===== src/rtl/imem_pkg.sv =====
// ============================================================================
// imem_pkg: shared constants, requester index and address-check helper
// Rev 1.0
// ============================================================================
`default_nettype none

package imem_pkg;

  localparam int unsigned IMEM_WORD_W = 32;
  localparam int unsigned IMEM_DEPTH  = 32;

  typedef enum logic {
    REQ_FETCH = 1'b0,
    REQ_DEBUG = 1'b1
  } req_idx_e;

  // True for a misaligned address or a word index beyond the memory.
  function automatic logic addr_is_bad(input logic [IMEM_WORD_W-1:0] addr,
                                       input int unsigned            depth);
    logic [IMEM_WORD_W-1:0] w_idx;
    w_idx = {2'b00, addr[IMEM_WORD_W-1:2]};
    return (w_idx >= depth) || (addr[1:0] != 2'b00);
  endfunction

endpackage

`default_nettype wire


===== src/rtl/imem_starve_ctr.sv =====
// ============================================================================
// imem_starve_ctr: saturating count of consecutive refused debug cycles
// Rev 1.0
// ============================================================================
`default_nettype none

module imem_starve_ctr
  import imem_pkg::*;
#(
  parameter int unsigned MAX_WAIT = 4,
  parameter int unsigned CNT_W    = $clog2(MAX_WAIT + 1)
) (
  input  logic clk,
  input  logic rst,
  input  logic i_req,
  input  logic i_gnt,
  output logic o_sat
);

  localparam logic [CNT_W-1:0] C_MAX = CNT_W'(MAX_WAIT);
  localparam logic [CNT_W-1:0] C_ONE = CNT_W'(1);

  logic [CNT_W-1:0] r_cnt;

  always_ff @(posedge clk) begin
    if (rst || !i_req || i_gnt) begin
      r_cnt <= '0;
    end else if (r_cnt != C_MAX) begin
      r_cnt <= r_cnt + C_ONE;
    end
  end

  assign o_sat = (r_cnt == C_MAX);

endmodule

`default_nettype wire


===== src/rtl/imem_arbiter.sv =====
// ============================================================================
// imem_arbiter: two-port (fetch/debug) arbiter for a combinational instruction
// memory. Optional macro: IMEM_ARB_ADDR_CHECK_EN enables address-error flags.
// Rev 1.0
// ============================================================================
`default_nettype none

module imem_arbiter
  import imem_pkg::*;
#(
  parameter int unsigned DEPTH    = IMEM_DEPTH,
  parameter int unsigned MAX_WAIT = 4
) (
  input  logic                   Clk,
  input  logic                   Rst,
  input  logic                   f_req,
  input  logic [IMEM_WORD_W-1:0] f_addr,
  output logic                   f_gnt,
  output logic                   f_rvalid,
  output logic [IMEM_WORD_W-1:0] f_rdata,
  output logic                   f_rerr,
  input  logic                   d_req,
  input  logic [IMEM_WORD_W-1:0] d_addr,
  output logic                   d_gnt,
  output logic                   d_rvalid,
  output logic [IMEM_WORD_W-1:0] d_rdata,
  output logic                   d_rerr,
  output logic [IMEM_WORD_W-1:0] mem_addr,
  input  logic [IMEM_WORD_W-1:0] mem_inst
);

`ifdef IMEM_ARB_ADDR_CHECK_EN
  localparam logic C_ADDR_CHECK = 1'b1;
`else
  localparam logic C_ADDR_CHECK = 1'b0;
`endif

  logic                   w_starved;
  logic                   w_f_gnt;
  logic                   w_d_gnt;
  req_idx_e               w_winner;
  logic                   w_err;
  logic [IMEM_WORD_W-1:0] w_load;

  logic                   r_f_rvalid;
  logic                   r_d_rvalid;
  logic [IMEM_WORD_W-1:0] r_f_rdata;
  logic [IMEM_WORD_W-1:0] r_d_rdata;

  imem_starve_ctr #(
    .MAX_WAIT (MAX_WAIT)
  ) u_starve_ctr (
    .clk   (Clk),
    .rst   (Rst),
    .i_req (d_req),
    .i_gnt (w_d_gnt),
    .o_sat (w_starved)
  );

  // Fetch has priority unless debug has been refused MAX_WAIT cycles in a row.
  always_comb begin
    w_f_gnt  = 1'b0;
    w_d_gnt  = 1'b0;
    w_winner = REQ_FETCH;
    if (!Rst) begin
      if (d_req && (w_starved || !f_req)) begin
        w_d_gnt  = 1'b1;
        w_winner = REQ_DEBUG;
      end else if (f_req) begin
        w_f_gnt  = 1'b1;
      end
    end
  end

  assign mem_addr = (w_winner == REQ_DEBUG) ? d_addr : f_addr;
  assign w_err    = C_ADDR_CHECK && addr_is_bad(mem_addr, DEPTH);
  assign w_load   = w_err ? '0 : mem_inst;

  always_ff @(posedge Clk) begin
    if (Rst) begin
      r_f_rvalid <= 1'b0;
      r_d_rvalid <= 1'b0;
      r_f_rdata  <= '0;
      r_d_rdata  <= '0;
    end else begin
      r_f_rvalid <= w_f_gnt;
      r_d_rvalid <= w_d_gnt;
      if (w_f_gnt) r_f_rdata <= w_load;
      if (w_d_gnt) r_d_rdata <= w_load;
    end
  end

`ifdef IMEM_ARB_ADDR_CHECK_EN
  logic r_f_rerr;
  logic r_d_rerr;

  always_ff @(posedge Clk) begin
    if (Rst) begin
      r_f_rerr <= 1'b0;
      r_d_rerr <= 1'b0;
    end else begin
      r_f_rerr <= w_f_gnt && w_err;
      r_d_rerr <= w_d_gnt && w_err;
    end
  end

  assign f_rerr = r_f_rerr;
  assign d_rerr = r_d_rerr;
`else
  assign f_rerr = 1'b0;
  assign d_rerr = 1'b0;
`endif

  assign f_gnt    = w_f_gnt;
  assign d_gnt    = w_d_gnt;
  assign f_rvalid = r_f_rvalid;
  assign d_rvalid = r_d_rvalid;
  assign f_rdata  = r_f_rdata;
  assign d_rdata  = r_d_rdata;

endmodule

`default_nettype wire

===== config.mk =====
export PLATFORM = asap7
export DESIGN_NAME = imem_arbiter
export DESIGN_NICKNAME = d
export VERILOG_FILES = /design/src/rtl/imem_pkg.sv /design/src/rtl/imem_starve_ctr.sv /design/src/rtl/imem_arbiter.sv
export SDC_FILE = /design/constraint.sdc
export NUM_CORES = 1
export LEC_CHECK = 0
export BUFFER_PORTS_ARGS = -buffer_cell BUFx2_ASAP7_75t_R
export CAP_MARGIN = 20
export CORE_ASPECT_RATIO = 1.2
export CORE_MARGIN = 1.2
export CORE_UTILIZATION = 30
export CORNER = BC
export CTS_CLUSTER_DIAMETER = 30
export CTS_CLUSTER_SIZE = 24
export DETAILED_ROUTE_END_ITERATION = 16
export SLEW_MARGIN = 20
export SYNTH_ARGS = -nofsm -noshare
export SYNTH_HDL_FRONTEND = slang
export SYNTH_SLANG_ARGS = --single-unit

===== constraint.sdc =====
# times in ps, capacitances in fF
create_clock -name Clk -period 166 [get_ports Clk]
set_input_delay 33.2 -clock Clk [delete_from_list [all_inputs] [get_ports Clk]]
set_output_delay 33.2 -clock Clk [all_outputs]
set_load 3 [all_outputs]

### After elaboration in Yosys (flattened, before gate mapping)

Index checks and enable logic that the tools add are counted.

* shift operators: 0
* $add $sub $neg: 1
* reduce and logical (&&, ||, !) cells: 6
* multiplexer cells: 6
* divide/modulo/power cells: 0
* multipliers: 0
* bitwise gates (word level): 0
* order comparisons: 0
* equality and inequality tests: 2

Operator list (number)
* 2-to-1 mux 32 bit: 1
* 2-to-1 mux 1 bit: 5
* adder 3 x 1 -> 3 bit (second input constant): 1
* equality test 3 bit (second input constant): 1
* logical OR 1 bit: 3
* != test 3 bit (second input constant): 1
* logical NOT 1 bit: 2
* logical AND 1 bit: 1

* memory bits (read-only): 0
* input bits: 100
* RAM bits: 0
* output and inout port bits: 102
* memories kept: 0
* latch bits: 0
* logic and storage cells: 20
* bits in registers: 69

### Longest topological paths before layout

Gate-level depths: netlist of the first run.

* depth in word-level cells: 6
* mapped depth: 6
* mapped depth without buffers: 4

### By module

A second synthesis of the first run with hierarchy kept.

* cells, all modules: 380
* area total of the unflattened synthesis: 46.189 um2

By module, submodules not included
* imem_arbiter: cells each 365, sequential area each 19.246 um2, times used 1, area each 44.294 um2
* imem_starve_ctr: cells each 15, sequential area each 0.875 um2, times used 1, area each 1.895 um2

### Least setup slack after synthesis of the first run

Ideal clock, no wire load.

* path type: register -> output
* start: register u_starve_ctr.r_cnt[0]
* end: output mem_addr[21]
* slack: -17.1 ps
* data arrival time: 149.9 ps
* required time: 132.8 ps
* buffers on the path: 1
* cell stages (with the launch flop): 6
* path through: DFFHQNx1 INVx2 OA31x2 NOR2x2 BUFx2 AO21x1

* longest elaborated chain between the ends: 6

RTL lines
* from (decl): RTL line imem_starve_ctr.sv:23 `logic [CNT_W-1:0] r_cnt;`
* from (signal assigned): RTL line imem_starve_ctr.sv:29 `r_cnt <= r_cnt + C_ONE;`
* equality test 3 bit: RTL line imem_starve_ctr.sv:33 `assign o_sat = (r_cnt == C_MAX);`
* logical OR 1 bit: RTL line imem_arbiter.sv:66 `if (d_req && (w_starved || !f_req)) begin`
* logical AND 1 bit: RTL line imem_arbiter.sv:66
* 2-to-1 mux 1 bit (2 in series)
* named net d_gnt: RTL line imem_arbiter.sv:24 `output logic d_gnt,`
* 2-to-1 mux 32 bit: RTL line imem_arbiter.sv:75 `assign mem_addr = (w_winner == REQ_DEBUG) ? d_addr : f_addr;`
* to (decl): RTL line imem_arbiter.sv:28 `output logic [IMEM_WORD_W-1:0] mem_addr,`

The timed path passes the listed nets, and every way through them passes these cells.

### Worst setup path after layout of the first run

* start: register u_starve_ctr.r_cnt[0]
* end: output mem_addr[21]

* longest elaborated chain between the ends: 6

RTL lines
* equality test 3 bit: RTL line imem_starve_ctr.sv:33
* logical OR 1 bit: RTL line imem_arbiter.sv:66
* logical AND 1 bit: RTL line imem_arbiter.sv:66
* 2-to-1 mux 1 bit: RTL line imem_arbiter.sv:66
* 2-to-1 mux 1 bit: RTL line imem_arbiter.sv:65 `if (!Rst) begin`
* 2-to-1 mux 32 bit: RTL line imem_arbiter.sv:75

Every way passes these cells.

==> results of run 1 <==
==> flip-flops by register name (all words and copies together), names as in the netlist <==
signal / flops
f_rdata: 32
u_starve_ctr.r_cnt: 3
f_rvalid: 1
d_rdata: 32
d_rvalid: 1
==> where the power goes <==
part / internal [uW] / total, uW / switching, uW
registers: 673 / 694 / 21.4
logic: 237 / 448 / 211
clock network: 341 / 584 / 244
==> per-stage QoR <==
step	setup slack (ps)	area, um^2	hold slack, ps	std cells	TNS [ps]
detailed placement	-19.1	67.5	50.3	715	-617
CTS	-71.2	70.8	3.69	733	-2319
global route	-76.0	71.4	2.75	736	-3041
floorplan	-13.5	50.2	44.3	422	-481
finish	-68.2	71.4	5.56	736	-2605
global placement	-16.5	67.5	49.1	715	-507
==> timing repair <==
action	4_1_cts	5_1_grt
setup endpoints to repair	34	66
pin swaps	2	1
gates cloned	2	0
resized for setup	30	15
setup buffers	1	4
==> cells by family (layout without fill, tap and decap cells) <==
logic type | Yosys count | count (layout)
AOI/OAI and AO/OA | 164 | 164
other | 1 | 2
buffers and inverters | 111 | 323
DFF | 69 | 69
xor gates and xnor gates | 1 | 1
and+or+nand+nor | 75 | 75
==> synth_stat cells (all sizes together) <==
cell / number / area (um^2)
AO21: 97 / 8.89
INV: 74 / 3.31
DFFHQN: 69 / 20.1
BUF: 37 / 3.15
AND3: 34 / 2.97
NOR2: 34 / 3.03
OA21: 33 / 3.37
OA211: 32 / 3.73
NAND2: 3 / 0.379
AND2: 1 / 0.146
AND4: 1 / 0.102
AO31: 1 / 0.233
OA31: 1 / 0.219
OR2: 1 / 0.0875
OR4: 1 / 0.117
TIELO: 1 / 0.0437
XOR2: 1 / 0.160
==> metal layers <==
metal | wire, um | global-route usage | share of wire
M2 | 543 | 0.150 | 0.36
M3 | 702 | 0.154 | 0.46
M4 | 200 | 0.0328 | 0.13
M5 | 78 | 0.0312 | 0.051
M6 | 0 | 0 | 0
M7 | 0 | 0 | 0
==> final cells by class <==
type | instances | share of cell area
Inverter | 74 | 0.0470
Clock buffer | 12 | 0.0284
Multi-Input combinational cell | 240 | 0.329
Sequential cell | 69 | 0.282
Tie cell | 2 | 0.00123
Tap cell | 102 | 0.0417
Timing Repair Buffer | 234 | 0.268
Clock inverter | 3 | 0.00347
==> worst max-delay path by stage <==
stage,startpoint,end,slack [ps],cells after the start
2_1_floorplan,u_starve_ctr.r_cnt[1],f_gnt,-13,5
3_3_place_gp,u_starve_ctr.r_cnt[1],mem_addr[28],-16,6
3_5_place_dp,u_starve_ctr.r_cnt[1],mem_addr[6],-19,6
4_1_cts,u_starve_ctr.r_cnt[1],mem_addr[18],-71,6
5_1_grt,u_starve_ctr.r_cnt[0],mem_addr[25],-76,6
6_report,u_starve_ctr.r_cnt[0],mem_addr[21],-68,6
==> out/metrics.csv, run 1 <==
stage,metric,value,unit
detailed_routing,final routed DRC violation total,0,
grt,via count of the first global-routing pass,4467,
timing,portion of the clock cycle consumed by the worst path in the final layout,1.41,
detailed_routing,post-DR vias/cell,6.23,
timing,RSZ-0062 raised after global routing,yes,
worst_setup_path,"critical path fanouts, max",12,
finish,Finished Core Util,0.442,
place,detailed placer's ending HPWL,1180,um
grt,pin count of the biggest net entering global routing,33,
status,failing checks,setup timing,
worst_setup_path,nature of the critical path endpoint,output pin,
logic_synthesis,post-synth design cell area,50.1,um^2
timing,Final Skew,2.27,ps
logic_synthesis,"post-synthesis share of cell area spent on and, or, nand and nor gates",0.137,
clock_network,clock network latency to the later pin of the worst-skew pair,46,ps
place,RePlAce Congestion,0.593,
logic_synthesis,fraction of the mapped netlist area in compound gates,0.328,
logic_synthesis,Unique masters post-synth,24,
die,total number of placement rows,51,
clock_network,number of buffers created by CTS,9,
detailed_routing,detailed-route wire length,1520,um
die,I/O pin total,202,
hold_path,min-delay worst type,input pin to register,
worst_setup_path,depth of the most critical reg-to-reg path,7,
worst_setup_path,RR Startpoint,u_starve_ctr.r_cnt[1],
grt,global-route congestion overflow total,0,
timing,transition time at the pin with the least slew margin,100,ps
finish,number of fill cells in the layout,866,
finish,Synth-to-Final Area Change,42.5,%
logic_synthesis,post-synthesis instance total,421,
hold_path,launch point of the worst hold path,mem_inst[8],
clock_network,clock net sink count,69,
pwr,final total power,1730,uW
worst_setup_path,worst-path cell chain,INVx2 -> OA31x2 -> NOR2x2 -> BUFx6f -> AO21x1 -> BUFx3,
worst_setup_path,critical path's top delay family,compound AO/OA/AOI/OAI gates,
worst_setup_path,register-to-register setup slack,-17,ps
worst_setup_path,critical path start-end classification,register to output pin,
worst_setup_path,cell with the largest stage delay on the worst path,DFFHQNx1,
hold_path,Hold Crit Endpoint,d_rdata[8],
logic_synthesis,Synth Register Bits,69,
detailed_routing,vias post-DR,4582,
finish,area of the multi-input gates,23.4,um^2
worst_setup_path,highest cell delay on the worst timing path,43,ps
timing,final worst slack,-68.2,ps
clock_network,H-Tree Level Count,3,
logic_synthesis,share of the synthesized netlist area taken by xor and xnor gates,0.00320,
worst_setup_path,data required time at the worst endpoint,133,ps
worst_setup_path,Critical Path Source Type,register,
finish,share of post-route cells with drive strength above 1,0.560,
finish,"leading cell types in the layout, fill and taps excluded","174 x BUFx2, 70 x INVx1, 69 x AO21x1, 69 x DFFHQNx1, 43 x BUFx3",
die,full die area,235,um^2
die,starting utilization of the core area,0.310,
clock_network,clock tree from TritonCTS,built,
die,width of the chip,14.2,um
finish,Inserted Diodes,0,
detailed_routing,"antenna viol nets, final",0,
die,height of the chip,16.6,um
die,area of the core,161,um^2
place,PortBufs,199,
logic_synthesis,average footprint of a synthesized cell,0.119,um^2
finish,layout net count,730,
pwr,LEAKAGE,0.0439,uW
grt,All-Layer GR Usage,0.0755,
job,max-capacitance violation count,0,
clock_network,clock root buffer master,BUFx4,
logic_synthesis,sequential cell area fraction in the yosys report,0.402,
clock_network,Clock transition at path regs,19,ps
detailed_routing,drt first pass iters,4,
timing,remaining max-slew budget at the tightest pin,0.687,
finish,most common library cell in the layout ignoring fill and taps,BUFx2,
grt,first-pass GRT wire length,2290,um
timing,Pins Over Slew Limit,0,
worst_setup_path,sum of buffers and inverters on the critical path,3,
detailed_routing,DR iter-0 viols,91,
detailed_routing,post-detailed-route wirelength per cell,2.07,um
finish,sequential cell area,20.1,um^2
hold_path,Hold Path Cell Cnt,2,
timing,final worst path period need,234,ps
timing,Final Hold Vio Count,0,
logic_synthesis,adder-cell area share of the yosys netlist,0,
pwr,power density over the cells,24200,nW/um^2
timing,final count of negative-setup-slack endpoints,66,
logic_synthesis,dominant combinational cell family by area after synthesis,compound AO/OA/AOI/OAI gates,
clock_network,maximum buffer depth of the clock tree,2,
worst_setup_path,data arrival time of the critical path,201,ps
timing,fmax,4270,MHz
worst_setup_path,reg2reg end,f_rdata[23],
clock_network,post-cts hold buffer count,0,
logic_synthesis,warning count from the yosys run,1,
pwr,maximum vdd drop,8140,uV
status,run status,finished with violations,
(Power assumes the default switching activity.)
==> run 2, diff against run 1 <==
--- a/config.mk
+++ b/config.mk
@@ -11,6 +11,7 @@
 export CORE_MARGIN = 1.2
 export CORE_UTILIZATION = 30
 export CORNER = BC
+export CTS_BUF_LIST = BUFx16f_ASAP7_75t_R
 export CTS_CLUSTER_DIAMETER = 30
 export CTS_CLUSTER_SIZE = 24
 export DETAILED_ROUTE_END_ITERATION = 16
==> out/metrics.csv, run 2 (synthesis gave the netlist of run 1 again) <==
stage,metric,value,unit,change
detailed_routing,"antenna viol nets, final",0,,unchanged
grt,global-route congestion overflow total,0,,unchanged
clock_network,clock net sink count,69,,unchanged
worst_setup_path,critical path start-end classification,register to output pin,,
clock_network,H-Tree Level Count,3,,unchanged
status,run status,finished with violations,,
die,starting utilization of the core area,0.310,,unchanged
timing,final count of negative-setup-slack endpoints,67,,+1.5%
detailed_routing,post-detailed-route wirelength per cell,2.07,um,+0.18%
worst_setup_path,Critical Path Source Type,register,,
pwr,final total power,2070,uW,+20%
grt,first-pass GRT wire length,2300,um,+0.44%
grt,via count of the first global-routing pass,4473,,+0.13%
pwr,maximum vdd drop,7700,uV,-5.4%
clock_network,clock network latency to the later pin of the worst-skew pair,36,ps,-10 ps
pwr,power density over the cells,28200,nW/um^2,+17%
finish,"leading cell types in the layout, fill and taps excluded","174 x BUFx2, 70 x INVx1, 69 x AO21x1, 69 x DFFHQNx1, 44 x BUFx3",,
detailed_routing,post-DR vias/cell,6.18,,-0.67%
hold_path,min-delay worst type,input pin to register,,
finish,share of post-route cells with drive strength above 1,0.562,,+0.00207
timing,RSZ-0062 raised after global routing,yes,,
die,width of the chip,14.2,um,unchanged
finish,Synth-to-Final Area Change,46.4,%,
finish,Finished Core Util,0.454,,+0.0120
place,Post-DP Area,67.5,um^2,unchanged
place,PortBufs,199,,unchanged
status,failing checks,setup timing,,
grt,pin count of the biggest net entering global routing,33,,unchanged
die,area of the core,161,um^2,unchanged
die,I/O pin total,202,,unchanged
clock_network,number of buffers created by CTS,9,,unchanged
die,full die area,235,um^2,unchanged
place,RePlAce Congestion,0.593,,unchanged
finish,number of fill cells in the layout,867,,+0.12%
timing,Final Hold Vio Count,0,,unchanged
die,height of the chip,16.6,um,unchanged
clock_network,maximum buffer depth of the clock tree,2,,unchanged
timing,fmax,4500,MHz,+5.3%
finish,Inserted Diodes,0,,unchanged
detailed_routing,DR iter-0 viols,108,,+19%
finish,most common library cell in the layout ignoring fill and taps,BUFx2,,
job,max-capacitance violation count,0,,unchanged
detailed_routing,vias post-DR,4570,,-0.26%
worst_setup_path,nature of the critical path endpoint,output pin,,
detailed_routing,drt first pass iters,4,,unchanged
pwr,LEAKAGE,0.0462,uW,+5.2%
finish,final design area excluding fillers,73.3,um^2,+2.7%
clock_network,clock tree from TritonCTS,built,,
timing,Pins Over Slew Limit,0,,unchanged
clock_network,clock root buffer master,BUFx16f,,
finish,layout net count,733,,+0.41%
worst_setup_path,"critical path fanouts, max",9,,-3
die,total number of placement rows,51,,unchanged
worst_setup_path,data required time at the worst endpoint,133,ps,about the same
detailed_routing,final routed DRC violation total,0,,unchanged
grt,All-Layer GR Usage,0.0758,,+0.000357
detailed_routing,detailed-route wire length,1530,um,+0.59%
timing,transition time at the pin with the least slew margin,99.6,ps,-0.597 ps
timing,portion of the clock cycle consumed by the worst path in the final layout,1.34,,-0.0711
timing,remaining max-slew budget at the tightest pin,0.689,,+0.00187
worst_setup_path,data arrival time of the critical path,189,ps,-12 ps
timing,final worst path period need,222,ps,-11.8 ps
place,detailed placer's ending HPWL,1180,um,unchanged
clock_network,Clock transition at path regs,9,ps,-10 ps
timing,Final Skew,2.13,ps,-0.142 ps
timing,Setup TNS Final,-2563,ps,+41.7 ps
timing,final worst slack,-56.4,ps,+11.8 ps
-- run 2: changes by cell type in the layout (fill, tap and decap cells not counted) --
cell	previous run	this run
BUFx6f	13	15
BUFx16f	0	11
BUFx12	1	0
BUFx24	2	0
BUFx3	43	44
INVx2	1	2
BUFx4	9	0
-- run 2: power by group --
group | internal, uW | leakage (uW) | switching [uW]
Sequential | 681 | 0.0112 | 21.4
Clock | 611 | 0.00380 | 302
Combinational | 240 | 0.0312 | 212
-- run 2: layout make-up --
class / count / area [um^2] / share of cell area
multi-input combinational: 240 / 23.4 / 0.320
sequential: 69 / 20.1 / 0.275
timing repair buffer: 237 / 19.5 / 0.266
clock buffer: 11 / 3.53 / 0.0481
inverter: 74 / 3.35 / 0.0458
tap: 102 / 2.97 / 0.0406
clock inverter: 4 / 0.306 / 0.00418
tie: 2 / 0.0875 / 0.00119
-- run 2: worst paths after layout --
path | start | endpoint | slack [ps] | depth (start not counted)
max reg2reg | u_starve_ctr.r_cnt[1] | f_rdata[0] | -26 | 8
min reg2reg | f_rdata[11] | f_rdata[11] | 51 | 2
max | u_starve_ctr.r_cnt[1] | mem_addr[18] | -56 | 6
min | mem_inst[20] | d_rdata[20] | 16 | 2
-- run 2: critical path, cell delays in order, from the launching register on --
cell and delay, ps:
DFFHQNx1 42, INVx3 10, OA31x2 29, NOR2x2 15, BUFx4f 20, AO21x1 16
BUFx2 17
-- run 2: per-stage QoR --
step / cells / worst slack [ps] / hold slack (ps)
finish: 739 / -56.4 / 16.3
global placement: 715 / -16.5 / 49.1
CTS: 733 / -59.0 / 15.8
detailed placement: 715 / -19.1 / 50.3
floorplan: 422 / -13.5 / 44.3
global route: 739 / -63.0 / 15.0
-- run 2: timing repair --
item | 4_1_cts | 5_1_grt
setup endpoints to repair | 34 | 66
gates resized for setup | 39 | 10
cloned | 2 | 2
hold buffers | 0 | 0
setup buffers | 1 | 5
pin swaps | 2 | 1
-- run 2: metal layers --
layer	part of all wire	track usage	routed length (um)
M6	0	0	0
M3	0.47	0.156	719
M7	0	0	0
M2	0.35	0.150	540
M5	0.046	0.0301	70
M4	0.13	0.0334	203
==> run 3, diff against run 2 <==
--- a/config.mk
+++ b/config.mk
@@ -7,7 +7,7 @@
 export LEC_CHECK = 0
 export BUFFER_PORTS_ARGS = -buffer_cell BUFx2_ASAP7_75t_R
 export CAP_MARGIN = 20
-export CORE_ASPECT_RATIO = 1.2
+export CORE_ASPECT_RATIO = 0.9
 export CORE_MARGIN = 1.2
 export CORE_UTILIZATION = 30
 export CORNER = BC
==> constraint.sdc (replaced) <==
# times in ps, capacitances in fF
create_clock -name Clk -period 166 [get_ports Clk]
set_input_delay 33.2 -clock Clk [delete_from_list [all_inputs] [get_ports Clk]]
set_output_delay 33.2 -clock Clk [all_outputs]
set_load 2 [all_outputs]
==> out/metrics.csv, run 3 (synthesis gave the netlist of run 1 again) <==
stage,metric,value,unit,change
pwr,maximum vdd drop,8320,uV,+8.1%
die,area of the core,161,um^2,-0.21%
detailed_routing,post-DR vias/cell,6.29,,+1.7%
pwr,part of the power in registers,0.354,,+0.014
pwr,P_sw,511,uW,-4.5%
place,PortBufs,199,,unchanged
timing,portion of the clock cycle consumed by the worst path in the final layout,1.33,,-0.00500
pwr,final total power,1990,uW,-3.9%
grt,All-Layer GR Usage,0.0756,,-0.000275
detailed_routing,amount of wire on M3 after detailed routing,616,um,-14%
worst_setup_path,nature of the critical path endpoint,output pin,,
die,total number of placement rows,44,,-14%
clock_network,clock network latency to the later pin of the worst-skew pair,36,ps,about the same
clock_network,maximum buffer depth of the clock tree,2,,unchanged
timing,Setup TNS Final,-2014,ps,+549 ps
pwr,combinational cell fraction of total power,0.209,,-0.009
grt,global-route congestion overflow total,0,,unchanged
place,Place WS,-17.6,ps,+1.47 ps
timing,fmax,4510,MHz,+0.37%
worst_setup_path,crit path launch,u_starve_ctr.r_cnt[1],,
timing,transition time at the pin with the least slew margin,92.3,ps,-7.28 ps
job,max-capacitance violation count,0,,unchanged
timing,Final Skew,2.41,ps,+0.274 ps
finish,layout net count,732,,-0.14%
status,failing checks,setup timing,,
clock_network,clock root buffer master,BUFx16f,,
detailed_routing,uppermost routed layer,M5,,
pwr,LEAKAGE,0.0457,uW,-1.0%
pwr,cell-internal power,1480,uW,-3.7%
worst_setup_path,data required time at the worst endpoint,133,ps,about the same
timing,Final Hold Vio Count,0,,unchanged
finish,final cell count without fillers,725,,-1.9%
die,starting utilization of the core area,0.311,,+0.000646
clock_network,clock tree from TritonCTS,built,,
finish,Inserted Diodes,0,,unchanged
detailed_routing,detailed-route wire length,1470,um,-4.0%
pwr,power density over the cells,27500,nW/um^2,-2.6%
grt,pin count of the biggest net entering global routing,33,,unchanged
place,RePlAce Congestion,0.537,,-9.4%
finish,"leading cell types in the layout, fill and taps excluded","191 x BUFx2, 70 x INVx1, 69 x AO21x1, 69 x DFFHQNx1, 34 x AND3x1",,
timing,Pins Over Slew Limit,0,,unchanged
grt,first-pass GRT wire length,2250,um,-1.8%
timing,remaining max-slew budget at the tightest pin,0.712,,+0.0227
hold_path,min-delay worst type,input pin to register,,
worst_setup_path,data arrival time of the critical path,188,ps,about the same
timing,final worst path period need,222,ps,-0.830 ps
detailed_routing,DR iter-0 viols,49,,-55%
detailed_routing,WL M4,193,um,-4.9%
clock_network,Clock transition at path regs,9,ps,about the same
detailed_routing,"antenna viol nets, final",0,,unchanged
die,I/O pin total,202,,unchanged
hold_path,launch point of the worst hold path,mem_inst[18],,
detailed_routing,routed length on M2,579,um,+7.2%
die,height of the chip,14.7,um,-11%
place,Inst Count DP,704,,-1.5%
finish,Finished Core Util,0.449,,-0.00512
timing,RSZ-0062 raised after global routing,yes,,
timing,final worst slack,-55.5,ps,+0.830 ps
clock_network,clock net sink count,69,,unchanged
worst_setup_path,"critical path fanouts, max",22,,+13
clock_network,H-Tree Level Count,3,,unchanged
detailed_routing,post-detailed-route wirelength per cell,2.03,um,-2.1%
worst_setup_path,cell with the largest stage delay on the worst path,DFFHQNx1,,
worst_setup_path,Critical Path Source Type,register,,
timing,final count of negative-setup-slack endpoints,66,,-1.5%
clock_network,number of buffers created by CTS,9,,unchanged
detailed_routing,drt first pass iters,3,,-1
status,run status,finished with violations,,
grt,via count of the first global-routing pass,4368,,-2.3%
finish,Synth-to-Final Area Change,44.4,%,
die,width of the chip,16.0,um,+13%
pwr,Clock power frac,0.437,,-0.005
detailed_routing,final routed DRC violation total,0,,unchanged
finish,number of fill cells in the layout,813,,-6.2%
die,full die area,235,um^2,about the same
place,detailed placer's ending HPWL,1130,um,-3.7%
finish,share of post-route cells with drive strength above 1,0.562,,unchanged
worst_setup_path,RR Startpoint,u_starve_ctr.r_cnt[1],,
worst_setup_path,critical path start-end classification,register to output pin,,
pwr,Sw Ratio,0.257,,-0.00165
worst_setup_path,worst-path cell chain,INVx3 -> OA31x2 -> NOR2x2 -> BUFx6f -> AO21x1 -> BUFx2,,
finish,most common library cell in the layout ignoring fill and taps,BUFx2,,
worst_setup_path,highest cell delay on the worst timing path,42,ps,about the same
detailed_routing,vias post-DR,4558,,-0.26%
run 3: cell count changes in the layout (fill, tap and decap cells not counted), sizes merged:
cell	before	now
BUF	248	246
INV	78	80
run 3: metrics by stage:
step | cell area [um^2] | hold slack [ps]
5_1_grt | 72.3 | 15.3
6_report | 72.3 | 17.8
3_3_place_gp | 67.5 | 49.9
3_5_place_dp | 67.5 | 49.2
4_1_cts | 71.7 | 15.6
2_1_floorplan | 50.5 | 44.3
run 3: critical path: cells and delay by family (launching register included):
| kind | cells | cell delay, ps |
|---|---|---|
| AOI/OAI and AO/OA | 2 | 49 |
| buffers and inverters | 3 | 43 |
| DFF | 1 | 42 |
| and+or+nand+nor | 1 | 12 |
run 3: layout make-up:
class,count,area (um^2),area share
tie,2,0.0875,0.00121
timing repair buffer,236,19.1,0.264
inverter,74,3.34,0.0462
tap,88,2.57,0.0355
sequential,69,20.1,0.278
clock inverter,6,0.437,0.00605
multi-input combinational,240,23.4,0.324
clock buffer,10,3.21,0.0444
run 3: what timing repair did:
item / CTS / global route
gates cloned: 1 / 1
setup buffers: 1 / 3
resized for setup: 12 / 9
endpoints found under the setup margin: 61 / 66
pin swaps: 3 / 3
hold buffers: 0 / 0
run 3: power groups by stage:
stage	registers, uW	clock network (uW)	logic [uW]
after floorplan	714	0	253
after global placement	716	0	407
after detailed placement	716	0	408
after CTS	703	878	417
after global routing	704	901	435
final	703	868	416
run 3: per-layer routing:
| metal | global-route usage | vias to the layer above |
|---|---|---|
| M3 | 0.135 | 341 |
| M7 | 0 | - |
| M4 | 0.0370 | 80 |
| M1 | - | 1810 |
| M5 | 0.0335 | 0 |
| M6 | 0 | 0 |
| M2 | 0.166 | 2327 |
run 3: path summary, 6_finish.rpt:
check                 end  slack (ps)  depth (start not counted)
min           d_rdata[18]          18                          2
max          mem_addr[23]         -56                          6
min reg2reg   f_rdata[11]          50                          2
max reg2reg   f_rdata[26]          -9                          7
